--- config.mk ---
export PLATFORM = asap7
export DESIGN_NAME = fb_arbiter
export DESIGN_NICKNAME = d
export VERILOG_FILES = /design/src/rtl/fb_pkg.sv /design/src/rtl/fb_swap_ctrl.sv /design/src/rtl/fb_arbiter.sv
export SDC_FILE = /design/constraint.sdc
export NUM_CORES = 1
export LEC_CHECK = 0
export BUFFER_PORTS_ARGS = -buffer_cell BUFx2_ASAP7_75t_R
export CORE_AREA = 1 1 9 9.2
export CORNER = WC
export DETAILED_ROUTE_END_ITERATION = 8
export DIE_AREA = 0 0 10 10.2
export PLACE_DENSITY = 0.78
export SYNTH_ARGS = -nofsm -noshare
export SYNTH_HDL_FRONTEND = slang
export SYNTH_HIERARCHICAL = 1
export SYNTH_MINIMUM_KEEP_SIZE = 0
export SYNTH_SLANG_ARGS = --single-unit
--- constraint.sdc ---
# times in ps, capacitances in fF
create_clock -name clk_in -period 415 [get_ports clk_in]
set_clock_uncertainty 15 [all_clocks]
set_input_delay 41.5 -clock clk_in [delete_from_list [all_inputs] [get_ports clk_in]]
set_output_delay 41.5 -clock clk_in [all_outputs]
set_load 3 [all_outputs]
--- src/rtl/fb_pkg.sv ---
`default_nettype none
// ============================================================================
//  Module      : fb_pkg
//  Description : Shared definitions for the framebuffer arbiter: default
//                pixel address/data widths, RAM address width helper, the
//                starvation counter width and the bank-swap FSM encoding.
//  Revision    : 1.0 - initial release
// ============================================================================
package fb_pkg;

    localparam int c_fb_addr_width     = 9;   // 8 lines x 64 cols per bank
    localparam int c_fb_data_width     = 24;  // RGB888
    localparam int c_fb_ram_addr_width = c_fb_addr_width + 1;  // + bank select
    localparam int c_wait_cnt_width    = 8;

    // Bank-swap FSM encoding
    typedef enum logic [0:0] {
        SWAP_IDLE    = 1'b0,
        SWAP_PENDING = 1'b1
    } swap_state_t;

    // RAM address width for a given per-bank pixel address width
    function automatic int ram_addr_width(input int addr_width);
        return addr_width + 1;
    endfunction

endpackage
`default_nettype wire

--- src/rtl/fb_swap_ctrl.sv ---
`default_nettype none
// ============================================================================
//  Module      : fb_swap_ctrl
//  Description : Front/back bank swap controller. A swap request is latched
//                and takes effect on the next frame-boundary strobe, toggling
//                the front bank and emitting a one-cycle done pulse.
//  Ports       : clk, rst        - clock, synchronous active-high reset
//                i_frame_clk     - frame-boundary strobe
//                i_swap_req      - swap request (merged while pending)
//                o_front_bank    - bank currently scanned out
//                o_swap_done     - one-cycle pulse after the swap
//  Revision    : 1.0 - initial release
// ============================================================================
module fb_swap_ctrl
    import fb_pkg::*;
(
    input  logic clk,
    input  logic rst,
    input  logic i_frame_clk,
    input  logic i_swap_req,
    output logic o_front_bank,
    output logic o_swap_done
);

    swap_state_t r_state;
    swap_state_t w_state_nxt;
    logic        r_front_bank;
    logic        r_swap_done;
    logic        w_swap_fire;

    always_ff @(posedge clk) begin
        if (rst) begin
            r_state      <= SWAP_IDLE;
            r_front_bank <= 1'b0;
            r_swap_done  <= 1'b0;
        end else begin
            r_state     <= w_state_nxt;
            r_swap_done <= w_swap_fire;
            if (w_swap_fire) begin
                r_front_bank <= ~r_front_bank;
            end
        end
    end

    // A request arriving together with a frame strobe in IDLE only arms the
    // swap; it fires on the following strobe. Requests while PENDING merge.
    always_comb begin
        w_state_nxt = r_state;
        w_swap_fire = 1'b0;
        case (r_state)
            SWAP_IDLE: begin
                if (i_swap_req) begin
                    w_state_nxt = SWAP_PENDING;
                end
            end
            SWAP_PENDING: begin
                if (i_frame_clk) begin
                    w_swap_fire = 1'b1;
                    w_state_nxt = SWAP_IDLE;
                end
            end
            default: begin
                w_state_nxt = SWAP_IDLE;
            end
        endcase
    end

    assign o_front_bank = r_front_bank;
    assign o_swap_done  = r_swap_done;

endmodule
`default_nettype wire

--- src/rtl/fb_arbiter.sv ---
`default_nettype none
// ============================================================================
//  Module      : fb_arbiter
//  Description : Shares a single-port, 1-cycle-latency framebuffer RAM between
//                the panel scan-out reader (priority) and a host pixel port.
//                A starvation counter forces a host slot after STARVE_LIMIT
//                consecutive stalled cycles.
//  Build macro : FB_DOUBLE_BUFFER_EN - enables front/back bank swapping on
//                frame_clk. When undefined both requesters share bank 0,
//                swap_req is ignored and swap_done stays 0.
//  Ports       : clk_in, reset          - clock, sync active-high reset
//                frame_clk, swap_req    - frame strobe, swap request
//                swap_done              - one-cycle swap pulse
//                scan_req/addr/gnt      - scan-out read request channel
//                scan_data(_valid)      - scan read return
//                host_valid/we/addr/wdata/ready - host request channel
//                host_rdata(_valid)     - host read return
//                ram_addr/we/wdata/rdata - RAM port (ram_addr MSB = bank)
//  Revision    : 1.0 - initial release
// ============================================================================
module fb_arbiter
    import fb_pkg::*;
#(
    parameter int ADDR_WIDTH   = c_fb_addr_width,
    parameter int DATA_WIDTH   = c_fb_data_width,
    parameter int STARVE_LIMIT = 4
) (
    input  logic                  clk_in,
    input  logic                  reset,
    input  logic                  frame_clk,
    input  logic                  scan_req,
    input  logic [ADDR_WIDTH-1:0] scan_addr,
    output logic                  scan_gnt,
    output logic [DATA_WIDTH-1:0] scan_data,
    output logic                  scan_data_valid,
    input  logic                  host_valid,
    input  logic                  host_we,
    input  logic [ADDR_WIDTH-1:0] host_addr,
    input  logic [DATA_WIDTH-1:0] host_wdata,
    output logic                  host_ready,
    output logic [DATA_WIDTH-1:0] host_rdata,
    output logic                  host_rdata_valid,
    input  logic                  swap_req,
    output logic                  swap_done,
    output logic [ADDR_WIDTH:0]   ram_addr,
    output logic                  ram_we,
    output logic [DATA_WIDTH-1:0] ram_wdata,
    input  logic [DATA_WIDTH-1:0] ram_rdata
);

    localparam int                          c_ram_aw       = ram_addr_width(ADDR_WIDTH);
    localparam logic [c_wait_cnt_width-1:0] c_starve_limit = c_wait_cnt_width'(STARVE_LIMIT);

    logic [c_wait_cnt_width-1:0] r_wait_cnt;
    logic [c_ram_aw-1:0]         r_ram_addr;
    logic [c_ram_aw-1:0]         w_ram_addr;
    logic                        r_scan_data_valid;
    logic                        r_host_rdata_valid;
    logic                        w_host_ready;
    logic                        w_scan_gnt;
    logic                        w_scan_bank;
    logic                        w_host_bank;
    logic                        w_swap_done;

    // ------------------------------------------------------------------
    // Bank mapping
    // ------------------------------------------------------------------
`ifdef FB_DOUBLE_BUFFER_EN
    logic w_front_bank;

    fb_swap_ctrl u_swap_ctrl (
        .clk          (clk_in),
        .rst          (reset),
        .i_frame_clk  (frame_clk),
        .i_swap_req   (swap_req),
        .o_front_bank (w_front_bank),
        .o_swap_done  (w_swap_done)
    );

    // Scan-out reads the front bank while the host draws into the back bank.
    assign w_scan_bank = w_front_bank;
    assign w_host_bank = ~w_front_bank;
`else
    logic w_unused;

    assign w_unused    = &{1'b0, swap_req, frame_clk};
    assign w_swap_done = 1'b0;
    assign w_scan_bank = 1'b0;
    assign w_host_bank = 1'b0;
`endif

    // ------------------------------------------------------------------
    // Arbitration: scan has priority unless the host has waited its limit.
    // Both grants are forced low during reset.
    // ------------------------------------------------------------------
    assign w_host_ready = !reset && host_valid &&
                          (!scan_req || (r_wait_cnt == c_starve_limit));
    assign w_scan_gnt   = !reset && scan_req && !w_host_ready;

    // The RAM address is presented in the grant cycle and held otherwise.
    always_comb begin
        w_ram_addr = r_ram_addr;
        if (w_host_ready) begin
            w_ram_addr = {w_host_bank, host_addr};
        end else if (w_scan_gnt) begin
            w_ram_addr = {w_scan_bank, scan_addr};
        end
    end

    always_ff @(posedge clk_in) begin
        if (reset) begin
            r_wait_cnt         <= '0;
            r_ram_addr         <= '0;
            r_scan_data_valid  <= 1'b0;
            r_host_rdata_valid <= 1'b0;
        end else begin
            r_ram_addr         <= w_ram_addr;
            r_scan_data_valid  <= w_scan_gnt;
            r_host_rdata_valid <= w_host_ready && !host_we;
            if (w_host_ready) begin
                r_wait_cnt <= '0;
            end else if (host_valid && (r_wait_cnt < c_starve_limit)) begin
                r_wait_cnt <= r_wait_cnt + 1'b1;
            end
        end
    end

    // ------------------------------------------------------------------
    // Outputs
    // ------------------------------------------------------------------
    assign scan_gnt         = w_scan_gnt;
    assign host_ready       = w_host_ready;
    assign ram_addr         = w_ram_addr;
    assign ram_we           = w_host_ready && host_we;
    assign ram_wdata        = host_wdata;
    assign scan_data        = ram_rdata;
    assign host_rdata       = ram_rdata;
    assign scan_data_valid  = r_scan_data_valid;
    assign host_rdata_valid = r_host_rdata_valid;
    assign swap_done        = w_swap_done;

endmodule
`default_nettype wire

==> results.yml, run 1 <==
setup_path:
  cp-start-kind: "flip-flop"
  regToRegSetupSlack_ps: -6
  worstPathArrival_ps: 410
  critical_path.max_fanout: 5
  crit_type: "flip-flop to primary output"
  timing.rr.end: "r_ram_addr[0]"
  required_ps: 359
  r2r-start: "r_wait_cnt[1]"
  worstRegToRegCells: 7
  worst_setup_path_end_kind: "primary output"
timing:
  period_minus_slack_ps: 467
  rsz0062_at_grt: "yes"
  finalCritPeriodShare_pct: 113
  slew_headroom_pct: 51.4
  slew_violations: 0
  hold_viol_final: 0
  fmax_ghz: 2.14
  final-setup-viol-count: 20
  fin_ws_ps: -52.0
  tightest_slew_ps: 156
cells_and_area:
  syn_to_final_growth_pct: -1.30
  diodes: 0
  stdcell_area_um2: 22.1
  fin_nets: 260
  layout-drive-gt1-share_pct: 50.0
die:
  fp-row-count: 30
  initial_core_util_pct: 34.9
  die_y_um: 10.2
  die_x_um: 10
  io_pins: 161
  die-area_um2: 102
  coreArea_um2: 64.3
clock_tree:
  cts_buffers: 3
  cts_max_path_buffers: 2
  cts_sinks: 20
  cts_tree: "done"
  root_buffer: "BUFx2"
  clk_latency_ps: 71
  cts.clk_slew.worst_paths_ps: 60
  cts_max_level: 1
place:
  pre_cts_ws_ps: -10.1
  gp_congestion: 0.489
  place_hpwl_um: 259
  placed_cell_area_um2: 20.0
  port_buffers: 37
synthesis:
  synth_top_cell_by_area: "DFFHQNx1"
  synth-main-ff-cell: "DFFHQNx1"
  yosysSeqAreaShare_pct: 26.0
  synth_cells: 211
  ys_top_cells_by_count: "BUFx2, INVx1, DFFHQNx1, AND3x1, BUFx6f"
  ys_seq_elements: 20
  ys_warn_count: 32
  synth_nets: 284
  syn_area_per_cell_um2: 0.106
  synth_top_area_share_pct: 26.0
  synth-async-reset-ratio_pct: 0
  synthTopCellsByArea: "DFFHQNx1, BUFx2, BUFx6f"
  synth_area_um2: 22.4
  synth_cell_types: 25
  synth_most_common_cell: "BUFx2"
global_routing:
  grt_pass1_wl_um: 585
  groute.usage.overall_pct: 4.50
  grt_max_degree: 20
  grt_overflow_total: 0
  grt_pass1_vias: 1316
min_path:
  hold_depth: 4
  holdPathEnd: "host_rdata_valid"
  hold_path_class: "input port to flip-flop"
  worstHoldStart: "host_we"
flow_run:
  maxCapViolCount: 0
route:
  totalWireLength_um: 370
  drc: 0
  drtAntennaViolNets: 0
  routedWlPerCell_um: 1.50
  drt_first_pass_iters: 3
  drt_iter0_drc: 32
  via_per_inst: 5.73
  vias: 1410
run_status:
  status: "finished, violations left"
  failed_checks: "setup timing"
pwr:
  ir_worst_vdd_mv: 1.08
  leakagePower_nw: 287
  p_per_area_nw_per_um2: 4470
## per-stage QoR
stage	total power [mW]	instances	hold slack [ps]	setup TNS, ps	utilization, %
after global routing	0.102	246	4.37	-844	34.4
final	0.0988	246	5.01	-612	34.4
after CTS	0.0992	245	4.60	-683	34.2
after detailed placement	0.0743	232	50.1	-74.3	31.2
after global placement	0.0741	232	48.3	-20.9	31.2
after floorplan	0.0896	211	21.8	0	-
## state kept, by name (all words and copies together), names as in the netlist
signal,cells
r_wait_cnt,8
scan_data_valid,1
r_ram_addr,10
host_rdata_valid,1
## cells by family (layout without fill, tap and decap cells)
| kind of cell | Yosys count | count (layout) | synth area share (%) |
|---|---|---|---|
| buffers and inverters | 116 | 91 | 40.3 |
| XOR/XNOR | 1 | 1 | 0.716 |
| AO/OA/AOI/OAI | 39 | 39 | 18.4 |
| flip-flops | 20 | 20 | 26.0 |
| AND/OR/NAND/NOR | 34 | 34 | 14.3 |
| other | 1 | 1 | 0.195 |
## critical path, stage by stage (launching register included)
cell      delay, ps
DFFHQNx1         91
AND3x2           50
AND5x2           69
NOR2x2           37
BUFx2            45
INVx4            12
BUFx2            33
## layout by cell type (no fill, tap or decap), drive strengths merged
cell,synthesis,final
NAND3,1,1
NOR2,11,11
NAND2,1,1
AOI21,1,1
OAI21,10,10
TIELO,1,1
AO21,10,10
OA211,9,9
AND3,13,13
XNOR2,1,1
OR3,1,1
BUF,90,62
AND5,1,1
AND2,2,2
OR2,1,1
DFFHQN,20,20
INV,26,29
AND4,2,2
OR4,1,1
OA21,9,9
## power breakdown
part	internal, mW	switching (mW)
logic	0.0161	0.0132
clock network	0.00670	0.0148
registers	0.0471	0.000608
total	0.0700	0.0286
## cell type report
class / instances / area, um^2
clock buffer: 3 / 0.219
clock inverter: 1 / 0.0729
fill: 313 / 42.2
inverter: 26 / 1.20
multi-input combinational: 74 / 7.68
sequential: 20 / 5.83
tap: 60 / 1.75
tie: 1 / 0.0437
timing repair buffer: 59 / 5.16
timing repair inverter: 2 / 0.160
## worst max path at each step
stage / start / end
2_1_floorplan: r_wait_cnt[5] / ram_addr[1]
3_3_place_gp: reset / ram_addr[3]
3_5_place_dp: reset / ram_addr[1]
4_1_cts: r_wait_cnt[1] / ram_addr[2]
5_1_grt: r_wait_cnt[1] / ram_addr[6]
6_report: r_wait_cnt[1] / host_ready
## layer usage
layer  global-route usage (%)  up-vias  wire length, um
M1                          -      536                -
M2                       8.61      661              126
M3                       8.86       84              164
M4                       2.52      117               53
M5                       1.76       12               25
M6                      0.385        0                1
M7                          0        -                0
## timing repair
action,in CTS,in global routing
pin swaps,9,3
hold buffers,3,0
setup endpoints to repair,13,22
gates cloned,2,0
resized for setup,30,3
endpoints found under the hold margin,2,0
setup buffers,4,2
Power figures use the tool's default switching activity.
==> run 2: changes to the inputs <==
- BUFFER_PORTS_ARGS: -buffer_cell BUFx2_ASAP7_75t_R -> not set
- CORE_AREA: 1 1 9 9.2 -> 1 1 7.8 8
- DIE_AREA: 0 0 10 10.2 -> 0 0 8.8 9
- DONT_BUFFER_PORTS: not set -> 1
- PLACE_DENSITY: 0.78 -> 0.67
- clock period: 415 -> 490 ps (I/O delays scaled with it)
==> run 2 against run 1 <==
The flow now finishes without violations. Critical endpoint is now ram_addr[5]. Non-clock buffer count fell by 44. Via count fell by 11%. Sequential share of layout area rose by 6.7 points. Utilization rose by 4.3 points. Hold slack improved by 3.2 ps.
==> results.yml, run 2 (synthesis gave the netlist of run 1 again) <==
run_status:
  status: "finished, final reports clean"
clock_tree:
  cts_max_level: 1
  root_buffer: "BUFx2"
  cts_sinks: 20
  cts.clk_slew.worst_paths_ps: 52
  cts_tree: "done"
  cts_max_path_buffers: 2
  clk_latency_ps: 68
  cts_buffers: 3
die:
  initial_core_util_pct: 49.2
  io_pins: 161
  die-area_um2: 79.2
  die_y_um: 9
  coreArea_um2: 45.6
  fp-row-count: 25
  die_x_um: 8.80
pwr:
  power_mw: 0.0727
  leakagePower_nw: 201
  ir_worst_vdd_mv: 0.985
  p_per_area_nw_per_um2: 4120
global_routing:
  grt_max_degree: 21
  grt_overflow_total: 0
  grt_pass1_wl_um: 554
  groute.usage.overall_pct: 5.62
  grt_pass1_vias: 1225
timing:
  fmax_ghz: 2.11
  whs_ps: 8.17
  hold_viol_final: 0
  finalCritPeriodShare_pct: 96.9
  tightest_slew_ps: 159
  final-setup-viol-count: 0
  rsz0062_at_grt: "no"
  slew_headroom_pct: 50.3
  fin_setup_tns_ps: 0
  period_minus_slack_ps: 475
  slew_violations: 0
cells_and_area:
  fin_cells: 190
  reg.largest.list: "r_ram_addr (10), r_wait_cnt (8)"
  final_cell_mix: "INVx1, DFFHQNx1, BUFx2"
  diodes: 0
  layout_commonest_cell: "INVx1"
  syn_to_final_growth_pct: -21.3
  largest_reg_flops: 10
  largest-register: "r_ram_addr"
  fin_nets: 215
  final_core_util_pct: 38.7
  layout-drive-gt1-share_pct: 32.9
setup_path:
  worstPathArrival_ps: 411
  critical_path.max_fanout: 10
  crit_type: "flip-flop to primary output"
  path_cells: "AND4x2 > AND5x2 > NOR2x2 > INVx5 > OA21x2"
  worst_setup_path_end_kind: "primary output"
  regToRegSetupSlack_ps: 113
  cp-start-kind: "flip-flop"
  r2r-start: "r_wait_cnt[4]"
  worstRegToRegCells: 6
  cpMaxStageDelayCell: "DFFHQNx1"
  cp_slowest_stage_delay_ps: 93
  path_delay_family: "simple AND/OR/NAND/NOR gates"
  path_buf_inv: 1
  timing.rr.end: "host_rdata_valid"
  required_ps: 426
route:
  routedWlPerCell_um: 2.04
  m3WireLength_um: 161
  drt_iter0_drc: 10
  totalWireLength_um: 388
  vias: 1250
  drt_first_pass_iters: 3
  drc: 0
  wl_m4_um: 42
  drtAntennaViolNets: 0
  drt-m2-wl_um: 133
  via_per_inst: 6.58
min_path:
  worstHoldStart: "host_addr[2]"
  hold_path_class: "input port to flip-flop"
  hold_depth: 3
  holdPathEnd: "r_ram_addr[2]"
flow_run:
  maxCapViolCount: 0
place:
  gp_congestion: 0.494
  dp_cells: 175
  port_buffers: 0
  place_hpwl_um: 270
==> run 2: worst max-delay path by stage <==
| stage | start | end | slack, ps | cells past startpoint |
|---|---|---|---|---|
| 6_report | r_wait_cnt[4] | ram_addr[5] | 15 | 5 |
| 5_1_grt | r_wait_cnt[4] | ram_addr[5] | 0.8 | 5 |
| 4_1_cts | r_wait_cnt[4] | ram_addr[4] | 1 | 5 |
| 3_5_place_dp | r_wait_cnt[4] | ram_addr[4] | 72 | 5 |
| 3_3_place_gp | r_wait_cnt[5] | ram_addr[5] | 75 | 5 |
| 2_1_floorplan | r_wait_cnt[5] | ram_addr[1] | 62 | 7 |
==> run 2: power breakdown <==
part / switching, mW / internal (mW) / total (mW)
clock: 0.0111 / 0.00497 / 0.0161
combinational: 0.00884 / 0.00691 / 0.0159
sequential: 0.000780 / 0.0399 / 0.0407
total: 0.0207 / 0.0518 / 0.0727
==> run 2: worst register-to-register path, delay by kind of cell, from the launching register on <==
family                 cells  stage delay (ps)
and+or+nand+nor            4              187
buffers and inverters      2               65
DFF                        1               93
==> run 2: repair_timing <==
action	CTS	global route
hold endpoints to repair	5	0
gates cloned	0	1
resized for setup	2	4
endpoints found under the setup margin	9	11
hold buffers	7	0
pin swaps	0	1
setup buffers	3	1
==> run 2: layout make-up <==
cell class,count,area (um^2)
flip-flops and latches,20,5.83
inverters,26,1.20
repair buffers,15,1.14
fillers,247,27.9
tie cells,1,0.0437
multi-input cells,74,7.67
clock buffers,3,0.219
well taps,50,1.46
repair inverters,1,0.0875
==> run 2: stage by stage <==
step | setup WS [ps] | cell area [um^2]
floorplan | 61.7 | 22.4
global placement | 74.6 | 16.3
detailed placement | 72.0 | 16.3
CTS | 1.25 | 17.3
global route | 0.817 | 17.6
finish | 15.1 | 17.6
==> run 2: per-layer routing <==
metal  vias up  track usage, %  part of all wire (%)
M1         445               -                     -
M2         586            9.72                    34
M3          76            11.3                    41
M4          98            2.66                    11
M5          45            2.81                    11
M6           0            1.92                   2.3
M7           -               0                     0
==> run 3: changes to the inputs <==
- clock period: 490 -> 550 ps (I/O delays scaled with it)
==> run 3 against run 2 <==
Hold slack worse by 3.4 ps. Combinational power is 14% lower. Non-clock buffer count is 5 lower. First-iteration DRC count is 10% higher. Via count is 1.1% lower. Global-route usage is 0.16 points lower. Cell count is 3.2% lower. Final area is 3.9% lower. Wire length is 7.7% lower. Critical path type unchanged. Sequential power is 11% lower.
==> results.yml, run 3 (synthesis gave the netlist of run 1 again) <==
place:
  gp_congestion: 0.494
  port_buffers: 0
  place_hpwl_um: 265
clock_tree:
  cts.clk_slew.worst_paths_ps: 52
  cts_buffers: 3
  cts_sinks: 20
  cts_tree: "done"
  cts_resized: 0
  cts_max_level: 1
  clk_latency_ps: 68
  cts_max_path_buffers: 2
  root_buffer: "BUFx2"
setup_path:
  path_cells: "AND4x2 > AND5x1 > BUFx2 > OAI21x1 > OA21x2"
  worst_setup_path_end_kind: "primary output"
  worstRegToRegCells: 5
  path_buf_inv: 1
  worstPathArrival_ps: 438
  cp-start-kind: "flip-flop"
  crit_cells: 5
  path_delay_family: "simple AND/OR/NAND/NOR gates"
  cp_slowest_stage_delay_ps: 93
  required_ps: 480
  cpMaxStageDelayCell: "DFFHQNx1"
  critical_path.max_fanout: 9
  crit_type: "flip-flop to primary output"
timing:
  fmax_ghz: 1.97
  hold_viol_final: 0
  finalCritPeriodShare_pct: 92.4
  whs_ps: 4.76
  final-setup-viol-count: 0
  slew_headroom_pct: 50.2
  tightest_slew_ps: 159
  slew_violations: 0
  period_minus_slack_ps: 508
  rsz0062_at_grt: "no"
  fin_setup_tns_ps: 0
route:
  drt_iter0_drc: 11
  totalWireLength_um: 358
  via_per_inst: 6.72
  drc: 0
  drtAntennaViolNets: 0
  routedWlPerCell_um: 1.95
  drt_first_pass_iters: 3
  vias: 1236
global_routing:
  grt_pass1_vias: 1159
  grt_overflow_total: 0
  groute.usage.overall_pct: 5.46
  grt_pass1_wl_um: 544
  grt_max_degree: 21
cells_and_area:
  regArea_um2: 5.83
  largest-register: "r_ram_addr"
  layout-drive-gt1-share_pct: 29.1
  multi_input_area_um2: 7.49
  layout_commonest_cell: "INVx1"
  diodes: 0
  reg.largest.list: "r_ram_addr (10), r_wait_cnt (8)"
  final_cell_mix: "INVx1, DFFHQNx1, AND3x1, BUFx2"
  fin_nets: 209
  syn_to_final_growth_pct: -24.3
  final_core_util_pct: 37.2
  largest_reg_flops: 10
  n_fill_cell: 256
pwr:
  p_per_area_nw_per_um2: 3790
  ir_worst_vdd_mv: 0.743
  leakagePower_nw: 187
die:
  initial_core_util_pct: 49.2
  io_pins: 161
  fp-row-count: 25
  die_x_um: 8.80
  coreArea_um2: 45.6
  die-area_um2: 79.2
  die_y_um: 9
run_status:
  status: "finished, final reports clean"
flow_run:
  maxCapViolCount: 0
min_path:
  hold_path_class: "input port to flip-flop"
  hold_depth: 3
-- run 3: layout make-up --
type | count | share of cell area, %
Tap cell | 50 | 8.60
Tie cell | 1 | 0.258
Timing Repair Buffer | 10 | 4.30
Sequential cell | 20 | 34.4
Multi-Input combinational cell | 74 | 44.2
Clock buffer | 3 | 1.29
Inverter | 26 | 6.96
-- run 3: timing repair --
item / CTS / global route
setup buffers: 0 / 0
hold buffers: 6 / 0
endpoints found under the hold margin: 4 / 0
-- run 3: tightest hold or removal path, delay by kind of cell --
kind | cells | cell delay (ps)
AND/OR/NAND/NOR | 1 | 13
buffers and inverters | 2 | 47
-- run 3: final timing paths --
check	from	to	slack, ps
hold reg to reg	r_wait_cnt[7]	r_wait_cnt[7]	64
setup reg to reg	r_wait_cnt[3]	r_ram_addr[7]	147
setup / recovery	r_wait_cnt[7]	ram_addr[7]	42
hold / removal	host_we	host_rdata_valid	5
-- run 3: report_power, final --
group | leakage [nW] | switching (mW) | internal (mW)
registers | 53.1 | 0.000676 | 0.0355
logic | 132 | 0.00757 | 0.00601
clock network | 2.83 | 0.00979 | 0.00443
-- run 3: routing by layer --
layer / vias to the layer above / share of wire [%] / track usage (%) / wire (um)
M3: 84 / 42 / 10.7 / 150
M1: 433 / - / - / -
M6: 0 / 2.5 / 1.92 / 9
M5: 47 / 9.8 / 1.74 / 35
M4: 98 / 12 / 3.23 / 43
M2: 574 / 33 / 9.89 / 119
M7: - / 0 / 0 / 0
-- run 3: per-stage QoR --
stage	total power [mW]	std cells	cell area (um^2)	setup slack [ps]
after floorplan	0.0676	211	22.4	116
after global placement	0.0509	175	16.3	129
after detailed placement	0.0511	175	16.3	124
after CTS	0.0650	184	17.0	38.7
after global routing	0.0663	184	17.0	23.0
final	0.0642	184	17.0	41.7
